--- src/rtl/uart_pkg.sv ---
// Shared UART definitions: FSM encoding, bit-timer width, frame sizing
// and the baud count values that the baud decoder also uses.
package uart_pkg;

    // Width of the bit-time count delivered by the baud decoder.
    localparam int K_WIDTH = 19;

    // Longest frame after the start bit: 8 data + parity + stop.
    localparam int MAX_FRAME_BITS = 10;

    // Receiver FSM encoding, kept as plain constants for older tools.
    localparam logic [1:0] ST_IDLE  = 2'd0;
    localparam logic [1:0] ST_START = 2'd1;
    localparam logic [1:0] ST_DATA  = 2'd2;
    localparam logic [1:0] ST_STOP  = 2'd3;

    // Bit-time counts for a 100 MHz system clock.
    localparam logic [K_WIDTH-1:0] K_230400 = 19'd434;
    localparam logic [K_WIDTH-1:0] K_115200 = 19'd868;
    localparam logic [K_WIDTH-1:0] K_57600  = 19'd1736;
    localparam logic [K_WIDTH-1:0] K_38400  = 19'd2604;
    localparam logic [K_WIDTH-1:0] K_19200  = 19'd5208;
    localparam logic [K_WIDTH-1:0] K_9600   = 19'd10417;
    localparam logic [K_WIDTH-1:0] K_4800   = 19'd20833;
    localparam logic [K_WIDTH-1:0] K_2400   = 19'd41667;
    localparam logic [K_WIDTH-1:0] K_1200   = 19'd83333;
    localparam logic [K_WIDTH-1:0] K_600    = 19'd166667;
    localparam logic [K_WIDTH-1:0] K_300    = 19'd333333;

    // Line configuration captured at the start of each frame so that
    // host writes during a frame cannot disturb it.
    typedef struct packed {
        logic [K_WIDTH-1:0] k;
        logic               eight;
        logic               pen;
        logic               ohel;
    } rx_cfg_t;

    // Number of bits sampled between the start bit and the stop bit:
    // 7 or 8 data bits plus an optional parity bit.
    function automatic logic [3:0] payload_bits(input logic eight,
                                                input logic pen);
        return 4'd7 + {3'b000, eight} + {3'b000, pen};
    endfunction

endpackage

--- src/rtl/uart_bit_timer.sv ---
// Bit-period timer shared by the UART receiver and transmitter. It counts
// clk cycles up from zero and pulses tick for one cycle when the count
// reaches target-1, where target is a full bit time k or half of it.
module uart_bit_timer
    import uart_pkg::*;
(
    input  logic               clk,
    input  logic               reset,
    input  logic               clear,
    input  logic               half_sel,
    input  logic [K_WIDTH-1:0] k,
    output logic               tick
);

    localparam logic [K_WIDTH-1:0] ONE = {{(K_WIDTH-1){1'b0}}, 1'b1};

    logic [K_WIDTH-1:0] count;
    logic [K_WIDTH-1:0] target;

    // Pick the half-bit interval (to reach mid start bit) or a full bit.
    always_comb begin
        target = half_sel ? (k >> 1) : k;
    end

    assign tick = ~clear & (count == (target - ONE));

    // Free-running count that wraps to zero on every tick; clear holds it at zero.
    always_ff @(posedge clk) begin
        if (reset || clear || tick) begin
            count <= '0;
        end else begin
            count <= count + ONE;
        end
    end

endmodule

--- src/rtl/uart_rx.sv ---
// UART serial receiver. Synchronises rx, finds the start bit, samples
// every following bit at mid-bit time and hands the finished character
// to the host with ready, parity, framing and overrun status.
module uart_rx
    import uart_pkg::*;
#(
    parameter int   SYNC_STAGES = 2,
    parameter logic IDLE_LEVEL  = 1'b1
)(
    input  logic               clk,
    input  logic               reset,
    input  logic               rx,
    input  logic [K_WIDTH-1:0] k,
    input  logic               eight,
    input  logic               pen,
    input  logic               ohel,
    input  logic               clr_rxrdy,
    output logic [7:0]         rx_data,
    output logic               rxrdy,
    output logic               perr,
    output logic               ferr,
    output logic               ovf
);

    logic [SYNC_STAGES-1:0]    sync_q;
    logic                      rxs;
    logic [1:0]                state;
    rx_cfg_t                   cfg;
    logic [3:0]                bit_cnt;
    logic [MAX_FRAME_BITS-1:0] shift_q;
    logic                      wait_high;

    logic                      tick;
    logic                      timer_clear;
    logic                      half_sel;
    logic                      line_active;
    logic [3:0]                payload_n;
    logic [3:0]                align_shift;
    logic [MAX_FRAME_BITS-1:0] aligned;
    logic [7:0]                char_data;
    logic                      parity_bad;
    logic                      stop_bad;
    logic                      done;

    // Metastability synchroniser; it idles at the line idle level.
    always_ff @(posedge clk) begin
        if (reset) begin
            sync_q <= {SYNC_STAGES{IDLE_LEVEL}};
        end else begin
            sync_q <= {sync_q[SYNC_STAGES-2:0], rx};
        end
    end

    assign rxs = sync_q[SYNC_STAGES-1];

    // The timer sits at zero while idle, so T0 is the first counted cycle.
    assign timer_clear = (state == ST_IDLE);
    assign half_sel    = (state == ST_START);

    uart_bit_timer u_bit_timer (
        .clk      (clk),
        .reset    (reset),
        .clear    (timer_clear),
        .half_sel (half_sel),
        .k        (cfg.k),
        .tick     (tick)
    );

    // Derive the finished character and its status from the shift register.
    always_comb begin
        line_active = (rxs != IDLE_LEVEL);
        payload_n   = payload_bits(cfg.eight, cfg.pen);
        align_shift = 4'(MAX_FRAME_BITS) - payload_n;
        aligned     = shift_q >> align_shift;
        char_data   = cfg.eight ? aligned[7:0] : {1'b0, aligned[6:0]};
        parity_bad  = cfg.pen & ((^aligned) != cfg.ohel);
        stop_bad    = line_active;
        done        = (state == ST_STOP) & tick;
    end

    // Frame sequencing: start detect, start-bit check, data shift, stop sample.
    always_ff @(posedge clk) begin
        if (reset) begin
            state     <= ST_IDLE;
            cfg       <= '0;
            bit_cnt   <= '0;
            shift_q   <= '0;
            wait_high <= 1'b0;
        end else begin
            case (state)
                ST_IDLE: begin
                    if (wait_high) begin
                        if (!line_active) begin
                            wait_high <= 1'b0;
                        end
                    end else if (line_active) begin
                        cfg.k     <= k;
                        cfg.eight <= eight;
                        cfg.pen   <= pen;
                        cfg.ohel  <= ohel;
                        bit_cnt   <= '0;
                        shift_q   <= '0;
                        state     <= ST_START;
                    end
                end
                ST_START: begin
                    if (tick) begin
                        state <= line_active ? ST_DATA : ST_IDLE;
                    end
                end
                ST_DATA: begin
                    if (tick) begin
                        shift_q <= {rxs, shift_q[MAX_FRAME_BITS-1:1]};
                        bit_cnt <= bit_cnt + 4'd1;
                        if ((bit_cnt + 4'd1) == payload_n) begin
                            state <= ST_STOP;
                        end
                    end
                end
                ST_STOP: begin
                    if (tick) begin
                        state     <= ST_IDLE;
                        wait_high <= line_active;
                    end
                end
                default: begin
                    state <= ST_IDLE;
                end
            endcase
        end
    end

    // Host-visible status; a completing frame takes priority over a clear.
    always_ff @(posedge clk) begin
        if (reset) begin
            rx_data <= '0;
            rxrdy   <= 1'b0;
            perr    <= 1'b0;
            ferr    <= 1'b0;
            ovf     <= 1'b0;
        end else if (done) begin
            rx_data <= char_data;
            rxrdy   <= 1'b1;
            perr    <= parity_bad;
            ferr    <= stop_bad;
            ovf     <= rxrdy & ~clr_rxrdy;
        end else if (clr_rxrdy) begin
            rxrdy   <= 1'b0;
            perr    <= 1'b0;
            ferr    <= 1'b0;
            ovf     <= 1'b0;
        end
    end

endmodule

--- config.mk ---
export PLATFORM = asap7
export DESIGN_NAME = uart_rx
export DESIGN_NICKNAME = d
export VERILOG_FILES = /design/src/rtl/uart_pkg.sv /design/src/rtl/uart_bit_timer.sv /design/src/rtl/uart_rx.sv
export SDC_FILE = /design/constraint.sdc
export NUM_CORES = 1
export LEC_CHECK = 0
export BUFFER_PORTS_ARGS = -buffer_cell BUFx2_ASAP7_75t_R
export CORE_AREA = 1 1 13.8 14
export CORNER = TC
export CTS_CLUSTER_SIZE = 8
export DETAILED_ROUTE_END_ITERATION = 8
export DIE_AREA = 0 0 14.8 15
export GPL_TIMING_DRIVEN = 0
export HOLD_SLACK_MARGIN = 2.0
export PLACE_DENSITY = 0.73
export REMOVE_ABC_BUFFERS = 1
export SYNTH_ARGS = -nofsm -noshare
export SYNTH_HDL_FRONTEND = slang
export SYNTH_SLANG_ARGS = --single-unit
--- constraint.sdc ---
# times in ps, capacitances in fF
create_clock -name clk -period 1100 [get_ports clk]
set_clock_uncertainty 20 [all_clocks]
set_input_delay 220 -clock clk [delete_from_list [all_inputs] [get_ports clk]]
set_output_delay 220 -clock clk [all_outputs]
set_load 2 [all_outputs]
--- asap7_excerpts/config.mk ---
# From asap7/config.mk (excerpt)
# A value set with ?= is a default, which the design's own settings replace.
export DONT_USE_CELLS          = *x1p*_ASAP7* *xp*_ASAP7*
export DONT_USE_CELLS          += SDF* ICG*
export IO_PLACER_H             ?= M4
export IO_PLACER_V             ?= M5
export MIN_ROUTING_LAYER       ?= M2
export MIN_CLK_ROUTING_LAYER   ?= M4
export MAX_ROUTING_LAYER       ?= M7
--- asap7_excerpts/tech.lef ---
# From asap7/lef/asap7_tech_1x_201209.lef (excerpt)
LAYER M2
  TYPE ROUTING ;
  DIRECTION HORIZONTAL ;
  WIDTH 0.018 ;
  PITCH 0.045 0.036 ;
END M2
LAYER M3
  TYPE ROUTING ;
  DIRECTION VERTICAL ;
  PITCH 0.036 ;
  WIDTH 0.018 ;
END M3
LAYER M4
  TYPE ROUTING ;
  DIRECTION HORIZONTAL ;
  PITCH 0.048 ;
  WIDTH 0.024 ;
END M4
LAYER M5
  TYPE ROUTING ;
  DIRECTION VERTICAL ;
  PITCH 0.048 ;
  WIDTH 0.024 ;
END M5
LAYER M6
  TYPE ROUTING ;
  DIRECTION HORIZONTAL ;
  PITCH 0.064 ;
  WIDTH 0.032 ;
END M6
LAYER M7
  TYPE ROUTING ;
  DIRECTION VERTICAL ;
  PITCH 0.064 ;
  WIDTH 0.032 ;
  TYPE ROUTING ;
  DIRECTION VERTICAL ;
END M7
# From asap7/lef/asap7sc7p5t_28_R_1x_220121a.lef (excerpt)
SITE asap7sc7p5t
  CLASS CORE ;
  SIZE 0.054 BY 0.270 ;
END asap7sc7p5t
--- asap7_excerpts/setRC.tcl ---
# From asap7/setRC.tcl (excerpt)
# kohm/um and fF/um, for estimates until the routed wires are extracted.
set_layer_rc -layer M2 -resistance 4.62311E-02 -capacitance 1.84542E-01
set_layer_rc -layer M3 -resistance 3.63251E-02 -capacitance 1.53955E-01
set_layer_rc -layer M4 -resistance 2.03083E-02 -capacitance 1.89434E-01
set_layer_rc -layer M5 -resistance 1.93005E-02 -capacitance 1.71593E-01
set_layer_rc -layer M6 -resistance 1.18619E-02 -capacitance 1.76146E-01
set_layer_rc -layer M7 -resistance 1.25311E-02 -capacitance 1.47030E-01
set_wire_rc -signal -resistance 3.23151E-02 -capacitance 1.73323E-01
set_wire_rc -clock -resistance 5.13971E-02 -capacitance 1.44549E-01
--- asap7_excerpts/cells.lib ---
/* Excerpt of the cell library that the flow read, with its values unchanged. It holds, for a
   selection of cell families, the type with the most total area after synthesis of the first run.
   It also covers part of the worst setup path after layout of the first run. Delay tables are given
   for some arcs of that path. Units and nominal conditions, the same in each file, are given once.
   Other cells, attributes and tables are omitted. */
/* asap7/lib/NLDM/asap7sc7p5t_INVBUF_RVT_TT_nldm_220122.lib.gz */
library (asap7sc7p5t_INVBUF_RVT_TT_nldm_211120) {
  delay_model : table_lookup;
  capacitive_load_unit (1,ff);
  leakage_power_unit : "1pW";
  time_unit : "1ps";
  voltage_unit : "1V";
  nom_temperature : 25;
  nom_voltage : 0.7;
  operating_conditions (PVT_0P7V_25C) {
    process : 1;
    temperature : 25;
    voltage : 0.7;
  }
  lu_table_template (delay_template_7x7_x1) {
    variable_1 : input_net_transition;
    variable_2 : total_output_net_capacitance;
  }
  cell (INVx3_ASAP7_75t_R) {
    area : 0.0729;
    pin (Y) {
      direction : output;
      function : "!A";
      timing () {
        related_pin : "A";
        timing_sense : negative_unate;
        timing_type : combinational;
        cell_fall (delay_template_7x7_x1) {
          index_1 ("5, 10, 20, 40, 80, 160, 320");
          index_2 ("1.44, 2.88, 5.76, 11.52, 23.04, 46.08, 92.16");
          values ( \
            "5.02483, 6.60537, 9.76791, 16.0529, 28.5313, 53.49, 103.442", \
            "6.43062, 8.34563, 11.4836, 17.7814, 30.2874, 55.1746, 105.261", \
            "8.38607, 10.9878, 14.9703, 21.4408, 33.7908, 58.6813, 108.671", \
            "10.9016, 14.5221, 19.9901, 28.1584, 40.9919, 65.9456, 115.663", \
            "14.0775, 19.1248, 26.7309, 38.0251, 54.6368, 79.9239, 129.536", \
            "18.0532, 24.9279, 35.4328, 51.2369, 74.2073, 107.778, 158.647", \
            "22.4354, 31.8208, 46.311, 68.1924, 99.9926, 145.174, 213.178" \
          );
        }
      }
    }
    pin (A) {
      direction : input;
      capacitance : 1.76686;
    }
  }
}
/* asap7/lib/NLDM/asap7sc7p5t_OA_RVT_TT_nldm_211120.lib.gz */
library (asap7sc7p5t_OA_RVT_TT_nldm_211120) {
  cell (OA211x2_ASAP7_75t_R) {
    area : 0.11664;
    leakage_power () {
      value : 158.446;
    }
    pin (Y) {
      direction : output;
      function : "(A1 * B * C) + (A2 * B * C)";
    }
    pin (A1) {
      direction : input;
      capacitance : 0.488092;
    }
    pin (A2) {
      direction : input;
      capacitance : 0.516908;
    }
    pin (B) {
      direction : input;
      capacitance : 0.393812;
    }
    pin (C) {
      direction : input;
      capacitance : 0.404454;
    }
  }
}
/* asap7/lib/NLDM/asap7sc7p5t_SEQ_RVT_TT_nldm_220123.lib */
library (asap7sc7p5t_SEQ_RVT_TT_nldm_220123) {
  cell (DFFHQNx1_ASAP7_75t_R) {
    area : 0.2916;
    leakage_power () {
      value : 229.737;
    }
    pin (QN) {
      direction : output;
      function : "IQN";
    }
    pin (CLK) {
      direction : input;
      capacitance : 0.474736;
    }
    pin (D) {
      direction : input;
      capacitance : 0.558822;
    }
    ff (IQN,IQNN) {
      clocked_on : "CLK";
      next_state : "!D";
    }
  }
}
/* asap7/lib/NLDM/asap7sc7p5t_SIMPLE_RVT_TT_nldm_211120.lib.gz */
library (asap7sc7p5t_SIMPLE_RVT_TT_nldm_211120) {
  lu_table_template (delay_template_7x7_x1) {
    variable_1 : input_net_transition;
    variable_2 : total_output_net_capacitance;
  }
  cell (AND2x2_ASAP7_75t_R) {
    area : 0.08748;
    pin (Y) {
      direction : output;
      function : "(A * B)";
      timing () {
        related_pin : "A";
        timing_sense : positive_unate;
        timing_type : combinational;
        cell_fall (delay_template_7x7_x1) {
          index_1 ("5, 10, 20, 40, 80, 160, 320");
          index_2 ("1.44, 2.88, 5.76, 11.52, 23.04, 46.08, 92.16");
          values ( \
            "19.9919, 23.1239, 28.4419, 38.1415, 57.0317, 94.551, 169.473", \
            "21.725, 24.9537, 30.1952, 40.002, 58.8645, 96.4032, 171.287", \
            "25.4196, 28.5315, 33.8085, 43.554, 62.4467, 99.9708, 174.893", \
            "32.0602, 35.2617, 40.5906, 50.3558, 69.2527, 106.786, 181.715", \
            "42.0096, 45.4473, 51.0381, 60.9304, 79.8153, 117.313, 192.227", \
            "56.0245, 59.8294, 65.762, 75.786, 94.7709, 132.358, 207.182", \
            "75.3548, 79.7091, 86.2756, 96.7841, 115.751, 153.2, 228.1" \
          );
        }
      }
    }
    pin (A) {
      direction : input;
      capacitance : 0.483326;
    }
    pin (B) {
      direction : input;
      capacitance : 0.526322;
    }
  }
  cell (NAND2x1_ASAP7_75t_R) {
    area : 0.08748;
    leakage_power () {
      value : 91.2355;
    }
    pin (Y) {
      direction : output;
      function : "(!A) + (!B)";
      timing () {
        related_pin : "B";
        timing_sense : negative_unate;
        timing_type : combinational;
        cell_rise (delay_template_7x7_x1) {
          index_1 ("5, 10, 20, 40, 80, 160, 320");
          index_2 ("0.72, 1.44, 2.88, 5.76, 11.52, 23.04, 46.08");
          values ( \
            "8.419, 11.4826, 17.3441, 28.825, 51.5979, 97.0323, 187.847", \
            "10.162, 13.1686, 19.0423, 30.5922, 53.3917, 98.8044, 189.635", \
            "13.3084, 16.7799, 22.6515, 34.1504, 57.0868, 102.469, 193.251", \
            "17.7759, 22.5123, 29.8862, 41.8162, 64.6018, 110.272, 200.694", \
            "24.1527, 30.6965, 40.686, 55.8825, 79.3889, 124.63, 215.237", \
            "33.4962, 42.2914, 56.0224, 77.1194, 108.249, 155.287, 246.146", \
            "47.5216, 58.9688, 78.0247, 106.629, 149.89, 212.137, 307.112" \
          );
        }
      }
    }
    pin (A) {
      direction : input;
      capacitance : 0.990183;
    }
    pin (B) {
      direction : input;
      capacitance : 0.990331;
    }
  }
}
[The excerpt's cells in the synthesized netlist of the first run]
Instances and area
  DFFHQNx1: count 71, area of all instances 20.704 um^2
  OA211x2: count 60, area of all instances 6.998 um^2
  NAND2x1: count 50, area of all instances 4.374 um^2
  AND2x2: count 17, area of all instances 1.487 um^2
  INVx3: count 1, area of all instances 0.073 um^2
  other types (30): count 392, area of all instances 37.995 um^2
  all cells: count 591, area of all instances 71.632 um^2

[Worst setup path after layout of the first run, arc by arc]
With extracted wires. A load is pins plus wire; the timer also models wire resistance, so a delay can differ from the table's value at that load.
Launch
  path kind: reg-to-reg
  launch clock arrival: 64.4 ps
Arc by arc
  DFFHQNx1: arc CLK -> QN, transitions rise -> rise, input wire delay 0.0 ps, input slew 24.8 ps, fanout 35, load capacitance 28.46 fF, arc delay 165.9 ps, arrival at the output 230.3 ps
  INVx3: arc A -> Y, transitions rise -> fall, input wire delay 5.3 ps, input slew 271.1 ps, fanout 22, load capacitance 17.52 fF, arc delay 75.9 ps, arrival at the output 311.5 ps
  OR4x1: arc C -> Y, transitions fall -> fall, input wire delay 4.6 ps, input slew 105.4 ps, fanout 7, load capacitance 5.35 fF, arc delay 72.4 ps, arrival at the output 388.5 ps
  NAND2x1: arc B -> Y, transitions fall -> rise, input wire delay 0.3 ps, input slew 49.4 ps, fanout 5, load capacitance 4.18 fF, arc delay 37.9 ps, arrival at the output 426.7 ps
  AND5x1: arc B -> Y, transitions rise -> rise, input wire delay 0.7 ps, input slew 48.9 ps, fanout 1, load capacitance 1.05 fF, arc delay 47.3 ps, arrival at the output 474.7 ps
  XNOR2x2: arc A -> Y, transitions rise -> fall, input wire delay 0.1 ps, input slew 19.5 ps, fanout 1, load capacitance 1.24 fF, arc delay 37.8 ps, arrival at the output 512.6 ps
  OR4x1: arc D -> Y, transitions fall -> fall, input wire delay 0.2 ps, input slew 11.2 ps, fanout 1, load capacitance 0.67 fF, arc delay 37.6 ps, arrival at the output 550.4 ps
  OR5x1: arc E -> Y, transitions fall -> fall, input wire delay 0.1 ps, input slew 13.4 ps, fanout 34, load capacitance 28.78 fF, arc delay 141.2 ps, arrival at the output 691.7 ps
  OA211x2: arc A2 -> Y, transitions fall -> fall, input wire delay 11.4 ps, input slew 223.0 ps, fanout 19, load capacitance 13.36 fF, arc delay 102.1 ps, arrival at the output 805.2 ps
  AND2x2: arc A -> Y, transitions fall -> fall, input wire delay 3.6 ps, input slew 62.6 ps, fanout 1, load capacitance 0.73 fF, arc delay 36.0 ps, arrival at the output 844.8 ps
At the end point
  arrival: 844.9 ps
  data required time: 1140.0 ps
  slack: 295.1 ps

==> impl_metrics.yaml, run 1 <==
run_status:
  status: "finished, final reports clean"
sta:
  period_share_pct: 73.17
  hold_viol_final: 0
  setup_viol: 0
  fin_crit_ps: 804.9
  slew-limit-headroom_pct: 14.19
  rsz0062_at_grt: "false"
  fmax_mhz: 1242
  setup_tns_ps: 0
  final_max_slew_viol_count: 0
  worst_slew_pin_slew_ps: 274.6
run:
  max_cap_viol_count: 0
final_layout:
  area_delta_synth_final_pct: 6.533
  final_common_cell: "DFFHQNx1"
  layout_common_cells: "DFFHQNx1 (71), OA211x2 (60), INVx1 (59)"
  post-route-util_pct: 47.19
  nNetsFinal: 623
  antenna_cells: 0
  drive_above_1_share_pct: 34.55
critical_path:
  cp.required_ps: 1140
  rr_endpoint: "u_bit_timer.count[18]"
  crit_type: "flip-flop to flip-flop"
  reg2reg_from: "state[1]"
  critPathCapture: "u_bit_timer.count[18]"
  startpoint: "state[1]"
  crit_arrival_ps: 845
  start_kind: "flip-flop"
  worst_r2r_path_depth: 9
  r2r_slack_ps: 295
  path_max_fanout: 35
  critical_path.endpoint_type: "flip-flop"
placed_design:
  hpwl_um: 956.9
  routabilityCongestion: 0.5380
  portBuffers: 37
clock_network:
  cts_buffers: 9
  cts.hold.buffers_added: 0
  cts_setup_buffers: 0
  cts_sinks: 71
  path_clk_slew_ps: 25
  clock_path_buffers: 2
  clockRootBuffer: "BUFx4"
  cts_tree: "built"
  clk_latency_ps: 65
  post_cts_resized: 0
  cts_max_level: 3
die:
  die_x_um: 14.80
  initial_core_util_pct: 44.29
  dieArea_sq_um: 222.0
  core_sq_um: 161.7
  die_h_um: 15
  placementRows: 47
  boundaryPins: 38
global_routing:
  grt_usage_pct: 7.687
  gr-total-overflow: 0
  grt_max_degree: 39
  grt_pass1_wl_mm: 2.241
  grt_pass1_vias: 4981
pwr:
  internal-power_mw: 0.1289
  peakVddDrop_mv: 0.7111
  p_sw_mw: 0.04830
  power_density_nw_per_um2: 2323
  p_leak_nw: 71.29
  swShare_pct: 27.24
  share_seq_of_total_power_pct: 45.3
  power_frac_clock_pct: 35.9
  p_comb_share_pct: 18.8
synthesis:
  syn_area_per_cell_sq_um: 0.1212
  ys_types: 35
  synth-compound-area-share_pct: 26.64
  yosys_warnings: 1
  ys.flop_type: "DFFHQNx1"
  synth_seq_area_share_pct: 28.90
  synth_xor_area_share_pct: 7.409
  synth_comb_area_leader: "simple AND/OR/NAND/NOR gates"
  synth_area_sq_um: 71.63
  netlist_instances: 591
  synth-adder-area-share_pct: 0
  synth-seq-cells: 71
  synth-simple-area-share_pct: 28.17
  synthArstFlopShare_pct: 0
routing:
  vias_per_cell: 7.615
  post-route-drc-count: 0
  wire_per_inst_um: 1.971
  drt_pass1_iterations: 4
  vias: 5300
  wl_mm: 1.372
  drt_iter0_drc: 107
  antenna_left: 0
worst_hold_path:
  holdCritPathClass: "flip-flop to flip-flop"
## cell type report
type,count,area [sq um]
inverter,61,2.712
timing repair buffer,40,3.251
sequential,71,20.70
tap,94,2.741
fill,797,85.41
multi-input combinational,414,44.57
clock buffer,12,1.764
clock inverter,4,0.5686
## metal layers
metal  wire length [um]  track usage, %  share of wire, %
M3                  713           16.32                52
M2                  516           16.23                38
M6                    0               0                 0
M7                    0               0                 0
M5                   57           3.225               4.2
M4                   85           1.396               6.2
## worst min path at each step
stage / end / cells past startpoint / slack [ps] / start
2_1_floorplan: sync_q[1] / 1 / 26 / sync_q[0]
5_1_grt: sync_q[1] / 1 / 27 / sync_q[0]
4_1_cts: sync_q[1] / 1 / 26 / sync_q[0]
6_report: sync_q[1] / 1 / 26 / sync_q[0]
3_3_place_gp: sync_q[1] / 1 / 27 / sync_q[0]
3_5_place_dp: sync_q[1] / 1 / 26 / sync_q[0]
## power by group through the flow
stage	registers [mW]	logic [mW]	clock network [mW]
6_report	0.0803	0.0333	0.0636
4_1_cts	0.0803	0.0331	0.0645
3_5_place_dp	0.0836	0.0330	0
3_3_place_gp	0.0835	0.0325	0
2_1_floorplan	0.0830	0.0281	0
5_1_grt	0.0804	0.0346	0.0671
## synthesized netlist by cell type (all sizes together), types with 6 or more instances
| cell | count | area share [%] |
|---|---|---|
| AND3 | 26 | 3.2 |
| AO21 | 42 | 5.1 |
| OR3 | 40 | 4.9 |
| OA211 | 60 | 9.8 |
| OR4 | 19 | 2.7 |
| OA21 | 20 | 2.8 |
| XNOR2 | 18 | 4.1 |
| INV | 61 | 3.8 |
| AND4 | 17 | 2.4 |
| OR2 | 12 | 1.5 |
| OAI21 | 9 | 1.5 |
| AOI21 | 8 | 1.3 |
| BUF | 45 | 5.1 |
| NAND2 | 50 | 6.1 |
| AND2 | 17 | 2.1 |
| NOR2 | 22 | 2.7 |
| XOR2 | 15 | 3.4 |
| DFFHQN | 71 | 29 |
| OR5 | 6 | 0.98 |
## sequential cells by signal (all words and copies together) (netlist names)
signal,count
bit_cnt,4
cfg,22
ferr,1
ovf,1
perr,1
rx_data,8
rxrdy,1
shift_q,9
state,2
sync_q,2
u_bit_timer.count,19
wait_high,1
## kinds of logic (layout without fill, tap and decap cells)
kind of cell / after synthesis / in the layout
xor gates and xnor gates: 33 / 33
and+or+nand+nor: 217 / 217
DFF: 71 / 71
AOI/OAI and AO/OA: 164 / 164
buffers and inverters: 106 / 117
## critical path, cell delays in order, from the launching register on
cell      delay (ps)
DFFHQNx1         166
INVx3             76
OR4x1             72
NAND2x1           38
AND5x1            47
XNOR2x2           38
OR4x1             38
OR5x1            141
OA211x2          102
AND2x2            36
## through the flow
step           hold slack [ps]  std cells  power (mW)  area (sq um)  worst slack (ps)
2_1_floorplan            25.68        546      0.1111         67.99             416.3
3_5_place_dp             26.08        680      0.1166         73.98             310.7
6_report                 25.75        696      0.1773         76.31             295.1
3_3_place_gp             26.76        677      0.1161         73.42             317.0
5_1_grt                  27.48        696      0.1822         76.31             273.7
4_1_cts                  25.75        696      0.1779         76.31             306.9
Power figures use the tool's default switching activity.
==> run 2, diff against run 1 <==
--- a/config.mk
+++ b/config.mk
@@ -5,12 +5,13 @@
 export SDC_FILE = /design/constraint.sdc
 export NUM_CORES = 1
 export LEC_CHECK = 0
+export ABC_AREA = 1
 export BUFFER_PORTS_ARGS = -buffer_cell BUFx2_ASAP7_75t_R
-export CORE_AREA = 1 1 13.8 14
+export CORE_AREA = 1 1 14.9 15.1
 export CORNER = TC
 export CTS_CLUSTER_SIZE = 8
 export DETAILED_ROUTE_END_ITERATION = 8
-export DIE_AREA = 0 0 14.8 15
+export DIE_AREA = 0 0 15.9 16.1
 export GPL_TIMING_DRIVEN = 0
 export HOLD_SLACK_MARGIN = 2.0
 export PLACE_DENSITY = 0.73
==> constraint.sdc (replaced) <==
# times in ps, capacitances in fF
create_clock -name clk -period 817 [get_ports clk]
set_clock_uncertainty 20 [all_clocks]
set_input_delay 163.4 -clock clk [delete_from_list [all_inputs] [get_ports clk]]
set_output_delay 163.4 -clock clk [all_outputs]
set_load 2 [all_outputs]
==> run 2 against run 1 <==
Compared with the run above: sequential power is 43% higher; total power is 120% higher; count of clock-buffer cells in the layout is 2 higher; sequential cell count stayed put; hold slack better by 1.0 ps; worst setup slack worse by 240 ps; largest cell class unchanged; clock power is 36% higher; sequential share of layout area is 4.2 points lower; critical path depth is 6 higher; first-iteration DRC count is 4.7% lower; via count is 4.2% higher; register-to-register slack worse by 240 ps.
==> impl_metrics.yaml, run 2 <==
run_status:
  status: "finished, final reports clean"
critical_path:
  cp_slowest_cell: "DFFHQNx2"
  r2r_slack_ps: 52
  worst_r2r_path_depth: 15
  path_max_fanout: 30
  cpMostUsedCell: "NOR2x2"
  path_cells: "INVx3 -> NOR2x2 -> AOI211x1 -> NAND2x2 -> NOR2x2 -> NAND3x1 -> AOI21x1 -> NAND2x1 -> NOR2x1 -> NAND2x1 -> NOR3x2 -> AOI21x1 -> BUFx10 -> OAI21x1 -> NOR2x2"
  crit_arrival_ps: 798
  start_kind: "flip-flop"
  crit_type: "flip-flop to flip-flop"
  reg2reg_from: "state[1]"
  path_delay_family: "simple AND/OR/NAND/NOR gates"
  critical_path.endpoint_type: "flip-flop"
  rr_endpoint: "shift_q[2]"
  cp.required_ps: 850
  slowest_delay_ps: 121
  crit_buf_inv: 2
synthesis:
  synth-seq-cells: 71
  synthArstFlopShare_pct: 0
  synth_seq_area_share_pct: 24.48
  synth.largest_area_cell: "DFFHQNx1"
  yosys_warnings: 1
  syn_area_per_cell_sq_um: 0.1210
  synth.most_common_cell: "INVx1"
  netlist_instances: 699
  synth_area_sq_um: 84.56
  ys.flop_type: "DFFHQNx1"
  ys_types: 35
  yosysTopAreaCellShare_pct: 24.48
  synth_common_cells: "INVx1 (95), NAND2x1 (92), OAI21x1 (78)"
  synth_area_leaders: "DFFHQNx1 (24%), OAI21x1 (11%), NAND2x1 (9.5%)"
final_layout:
  nNetsFinal: 748
  top_register: "cfg"
  drive_above_1_share_pct: 27.79
  layout_common_cells: "INVx1 (94), NAND2x1 (92), OAI21x1 (78)"
  area_delta_synth_final_pct: 7.069
  finalNonFillerCells: 829
  antenna_cells: 0
  top_regs: "cfg: 22 flops, u_bit_timer.count: 19 flops, shift_q: 9 flops"
  final_common_cell: "INVx1"
  largest_reg_flops: 22
  fillers: 973
clock_network:
  cts_buffers: 9
  clock_path_buffers: 2
  cts_max_level: 3
  cts_tree: "built"
  clk_latency_ps: 65
  clockRootBuffer: "BUFx4"
  path_clk_slew_ps: 25
  cts_setup_buffers: 0
  cts_sinks: 71
die:
  die_x_um: 15.90
  dieArea_sq_um: 256.0
  placementRows: 51
  core_sq_um: 190.4
  initial_core_util_pct: 44.42
  die_h_um: 16.10
  boundaryPins: 38
sta:
  final_max_slew_viol_count: 0
  hold_viol_final: 0
  slew-limit-headroom_pct: 36.43
  period_share_pct: 93.61
  setup_viol: 0
  rsz0062_at_grt: "false"
  fmax_mhz: 1308
  worst_slew_pin_slew_ps: 203.4
  fin_crit_ps: 764.8
routing:
  wl_m2_um: 604
  vias: 5523
  m3_length_um: 737
  wire_per_inst_um: 1.752
  wl_m4_um: 69
  top_layer: "M5"
  drt_pass1_iterations: 4
  drt_iter0_drc: 102
  wl_mm: 1.452
  vias_per_cell: 6.662
  antenna_left: 0
  post-route-drc-count: 0
global_routing:
  grt_pass1_vias: 5226
  grt_pass1_wl_mm: 2.434
  grt_usage_pct: 7.281
  grt_max_degree: 31
  gr-total-overflow: 0
worst_hold_path:
  holdCritPathClass: "flip-flop to flip-flop"
  min_path_cells: 1
  hp-start: "sync_q[0]"
  min_delay_worst_endpoint: "sync_q[1]"
pwr:
  p_leak_nw: 78.49
  power_density_nw_per_um2: 4358
  peakVddDrop_mv: 1.305
  total_power_mw: 0.3946
run:
  max_cap_viol_count: 0
placed_design:
  routabilityCongestion: 0.5390
  placed_cells: 813
  hpwl_mm: 1.140
  portBuffers: 37
[run 2: cell families (layout without fill, tap and decap cells)]
group	Yosys count	after routing	share of synthesized area, %
AO/OA/AOI/OAI	202	202	27.98
XOR/XNOR	26	26	4.931
buffers and inverters	125	153	8.259
flip-flops	71	71	24.48
AND/OR/NAND/NOR	275	275	34.34
[run 2: worst max-delay path by stage]
stage | startpoint | to | slack (ps) | cells past startpoint
after global placement | state[0] | shift_q[3] | -141 | 14
after global routing | state[1] | shift_q[2] | 22 | 15
after floorplan | state[0] | shift_q[2] | -16 | 14
after CTS | state[1] | shift_q[3] | 59 | 15
after detailed placement | state[1] | shift_q[3] | -23 | 15
final | state[1] | shift_q[2] | 52 | 15
[run 2: layout make-up]
class	count	area [sq um]	area share (%)
sequential	71	20.73	22.90
clock buffer	14	1.910	2.110
clock inverter	2	0.2041	0.2254
tap	102	2.974	3.285
multi-input combinational	503	56.88	62.82
inverter	97	4.301	4.750
timing repair buffer	40	3.543	3.913
[run 2: what timing repair did]
item / in CTS / in global routing
endpoints found under the setup margin: 8 / 0
resized for setup: 1 / 0
hold buffers: 0 / 0
[run 2: worst reg2reg max path, delay by kind of cell, from the launching register on]
kind / cells / stage delay [ps]
AO/OA/AOI/OAI: 4 / 183
AND/OR/NAND/NOR: 9 / 298
flip-flops: 1 / 121
buffers and inverters: 2 / 132
[run 2: per-layer routing]
| layer | global-route usage [%] | up-vias |
|---|---|---|
| M1 | - | 2319 |
| M2 | 16.99 | 3015 |
| M3 | 14.60 | 149 |
| M4 | 1.534 | 40 |
| M5 | 2.248 | 0 |
| M6 | 0 | 0 |
| M7 | 0 | - |
[run 2: where the power goes]
part	switching [mW]	total, mW	internal, mW
registers	0.00647	0.115	0.109
clock network	0.0402	0.0862	0.0460
logic	0.124	0.193	0.0696
[run 2: through the flow]
step / utilization, % / setup slack (ps) / TNS [ps] / area (sq um) / hold WS [ps]
2_1_floorplan: - / -16.43 / -183.0 / 81.87 / 25.68
3_3_place_gp: 45.99 / -141.0 / -4169 / 87.54 / 26.08
3_5_place_dp: 46.45 / -23.19 / -145.5 / 88.41 / 26.79
4_1_cts: 47.56 / 58.92 / 0 / 90.54 / 26.80
5_1_grt: 47.56 / 22.27 / 0 / 90.54 / 29.33
6_report: 47.56 / 52.25 / 0 / 90.54 / 26.78
==> run 3, diff against run 2 <==
--- a/config.mk
+++ b/config.mk
@@ -6,7 +6,7 @@
 export NUM_CORES = 1
 export LEC_CHECK = 0
 export ABC_AREA = 1
-export BUFFER_PORTS_ARGS = -buffer_cell BUFx2_ASAP7_75t_R
+export BUFFER_PORTS_ARGS = -buffer_cell BUFx4_ASAP7_75t_R
 export CORE_AREA = 1 1 14.9 15.1
 export CORNER = TC
 export CTS_CLUSTER_SIZE = 8
==> run 3 against run 2 <==
Compared with the run above: die area did not move; register-to-register slack barely moved; final cell count did not move; global-route usage barely moved; design area rose by 1.5%; worst setup slack improved by 1.5 ps; core utilization rose by 0.70 points; critical endpoint unchanged; largest cell class unchanged.
==> impl_metrics.yaml, run 3 (synthesis results as in run 2) <==
die:
  core_sq_um: 190.4
  die_h_um: 16.10
  dieArea_sq_um: 256.0
  placementRows: 51
  die_x_um: 15.90
  initial_core_util_pct: 44.42
  boundaryPins: 38
pwr:
  power_density_nw_per_um2: 4390
  p_leak_nw: 81.37
  total_power_mw: 0.4033
  peakVddDrop_mv: 1.153
final_layout:
  top_regs: "cfg: 22 flops, u_bit_timer.count: 19 flops, shift_q: 9 flops"
  layout_common_cells: "INVx1 (94), NAND2x1 (92), OAI21x1 (78)"
  antenna_cells: 0
  nNetsFinal: 748
  drive_above_1_share_pct: 27.79
  top_register: "cfg"
  finalNonFillerCells: 829
  final_common_cell: "INVx1"
  largest_reg_flops: 22
  area_delta_synth_final_pct: 8.638
clock_network:
  cts_sinks: 71
  cts_tree: "built"
  cts_max_level: 3
  path_clk_slew_ps: 24
  cts_buffers: 9
  clk_latency_ps: 66
  clockRootBuffer: "BUFx4"
  clock_path_buffers: 2
run_status:
  status: "finished, final reports clean"
sta:
  fin_crit_ps: 763.3
  period_share_pct: 93.42
  worst_slew_pin_slew_ps: 201.8
  hold_viol_final: 0
  slew-limit-headroom_pct: 36.93
  final_max_slew_viol_count: 0
  finalWorstSetupSlack_ps: 53.74
  rsz0062_at_grt: "false"
  fmax_mhz: 1310
  setup_viol: 0
routing:
  post-route-drc-count: 0
  wire_per_inst_um: 1.735
  vias: 5492
  antenna_left: 0
  drt_iter0_drc: 82
  wl_mm: 1.438
  vias_per_cell: 6.625
  drt_pass1_iterations: 3
critical_path:
  start_kind: "flip-flop"
  r2r_slack_ps: 54
  cp.required_ps: 850
  path_max_fanout: 30
  crit_type: "flip-flop to flip-flop"
  crit_arrival_ps: 797
  critical_path.endpoint_type: "flip-flop"
placed_design:
  hpwl_mm: 1.135
  routabilityCongestion: 0.5366
  portBuffers: 37
  place_ws_ps: -23.71
  placed_cells: 813
run:
  max_cap_viol_count: 0
global_routing:
  gr-total-overflow: 0
  grt_pass1_wl_mm: 2.424
  grt_max_degree: 31
  grt_usage_pct: 7.269
  grt_pass1_vias: 5241
worst_hold_path:
  holdCritPathClass: "flip-flop to flip-flop"
[run 3: per-stage QoR]
stage | hold WS (ps) | instance area (sq um) | util, % | setup TNS (ps)
after global placement | 25.99 | 88.62 | 46.55 | -4186
after CTS | 26.17 | 91.87 | 48.26 | 0
final | 26.07 | 91.87 | 48.26 | 0
after floorplan | 25.68 | 81.87 | - | -183.0
after detailed placement | 26.47 | 89.49 | 47.01 | -143.1
after global routing | 27.55 | 91.87 | 48.26 | 0
[run 3: worst paths after layout]
path,from,endpoint,cells after the start
hold reg to reg,sync_q[0],sync_q[1],1
setup / recovery,state[1],shift_q[2],15
hold / removal,sync_q[0],sync_q[1],1
setup reg to reg,state[1],shift_q[2],15
[run 3: power by group]
part | switching (mW) | leakage, nW | internal, mW
logic | 0.123 | 62.4 | 0.0709
clock network | 0.0403 | 3.22 | 0.0538
registers | 0.00659 | 15.8 | 0.109
[run 3: what timing repair did]
action,CTS,global route
setup buffers,0,0
gates resized for setup,1,0
setup endpoints to repair,9,0
hold buffers,0,0
[run 3: area by class of cell]
| cell class | count | area [sq um] |
|---|---|---|
| Clock buffer | 14 | 2.187 |
| Clock inverter | 2 | 0.1750 |
| Fill cell | 997 | 98.49 |
| Inverter | 97 | 4.301 |
| Multi-Input combinational cell | 503 | 56.88 |
| Sequential cell | 71 | 20.73 |
| Tap cell | 102 | 2.974 |
| Timing Repair Buffer | 40 | 4.622 |
[run 3: critical path: stages, from the launching register on]
cell and delay, ps:
DFFHQNx2 122, INVx3 79, NOR2x2 70, AOI211x1 81, NAND2x2 53, NOR2x2 44, NOR2x1 20, OAI21x1 16
NAND2x1 19, NOR2x1 19, NAND3x2 23, NOR3x2 27, AOI21x1 61, BUFx10 50, OAI21x1 17, NOR2x2 13
[run 3: layer usage]
metal,track usage [%],part of all wire [%],vias to the layer above,routed length [um]
M1,-,-,2318,-
M2,16.57,42,2965,601
M3,14.84,50,169,726
M4,1.534,4.9,40,70
M5,2.327,2.7,0,39
M6,0,0,0,0
M7,0,0,-,0
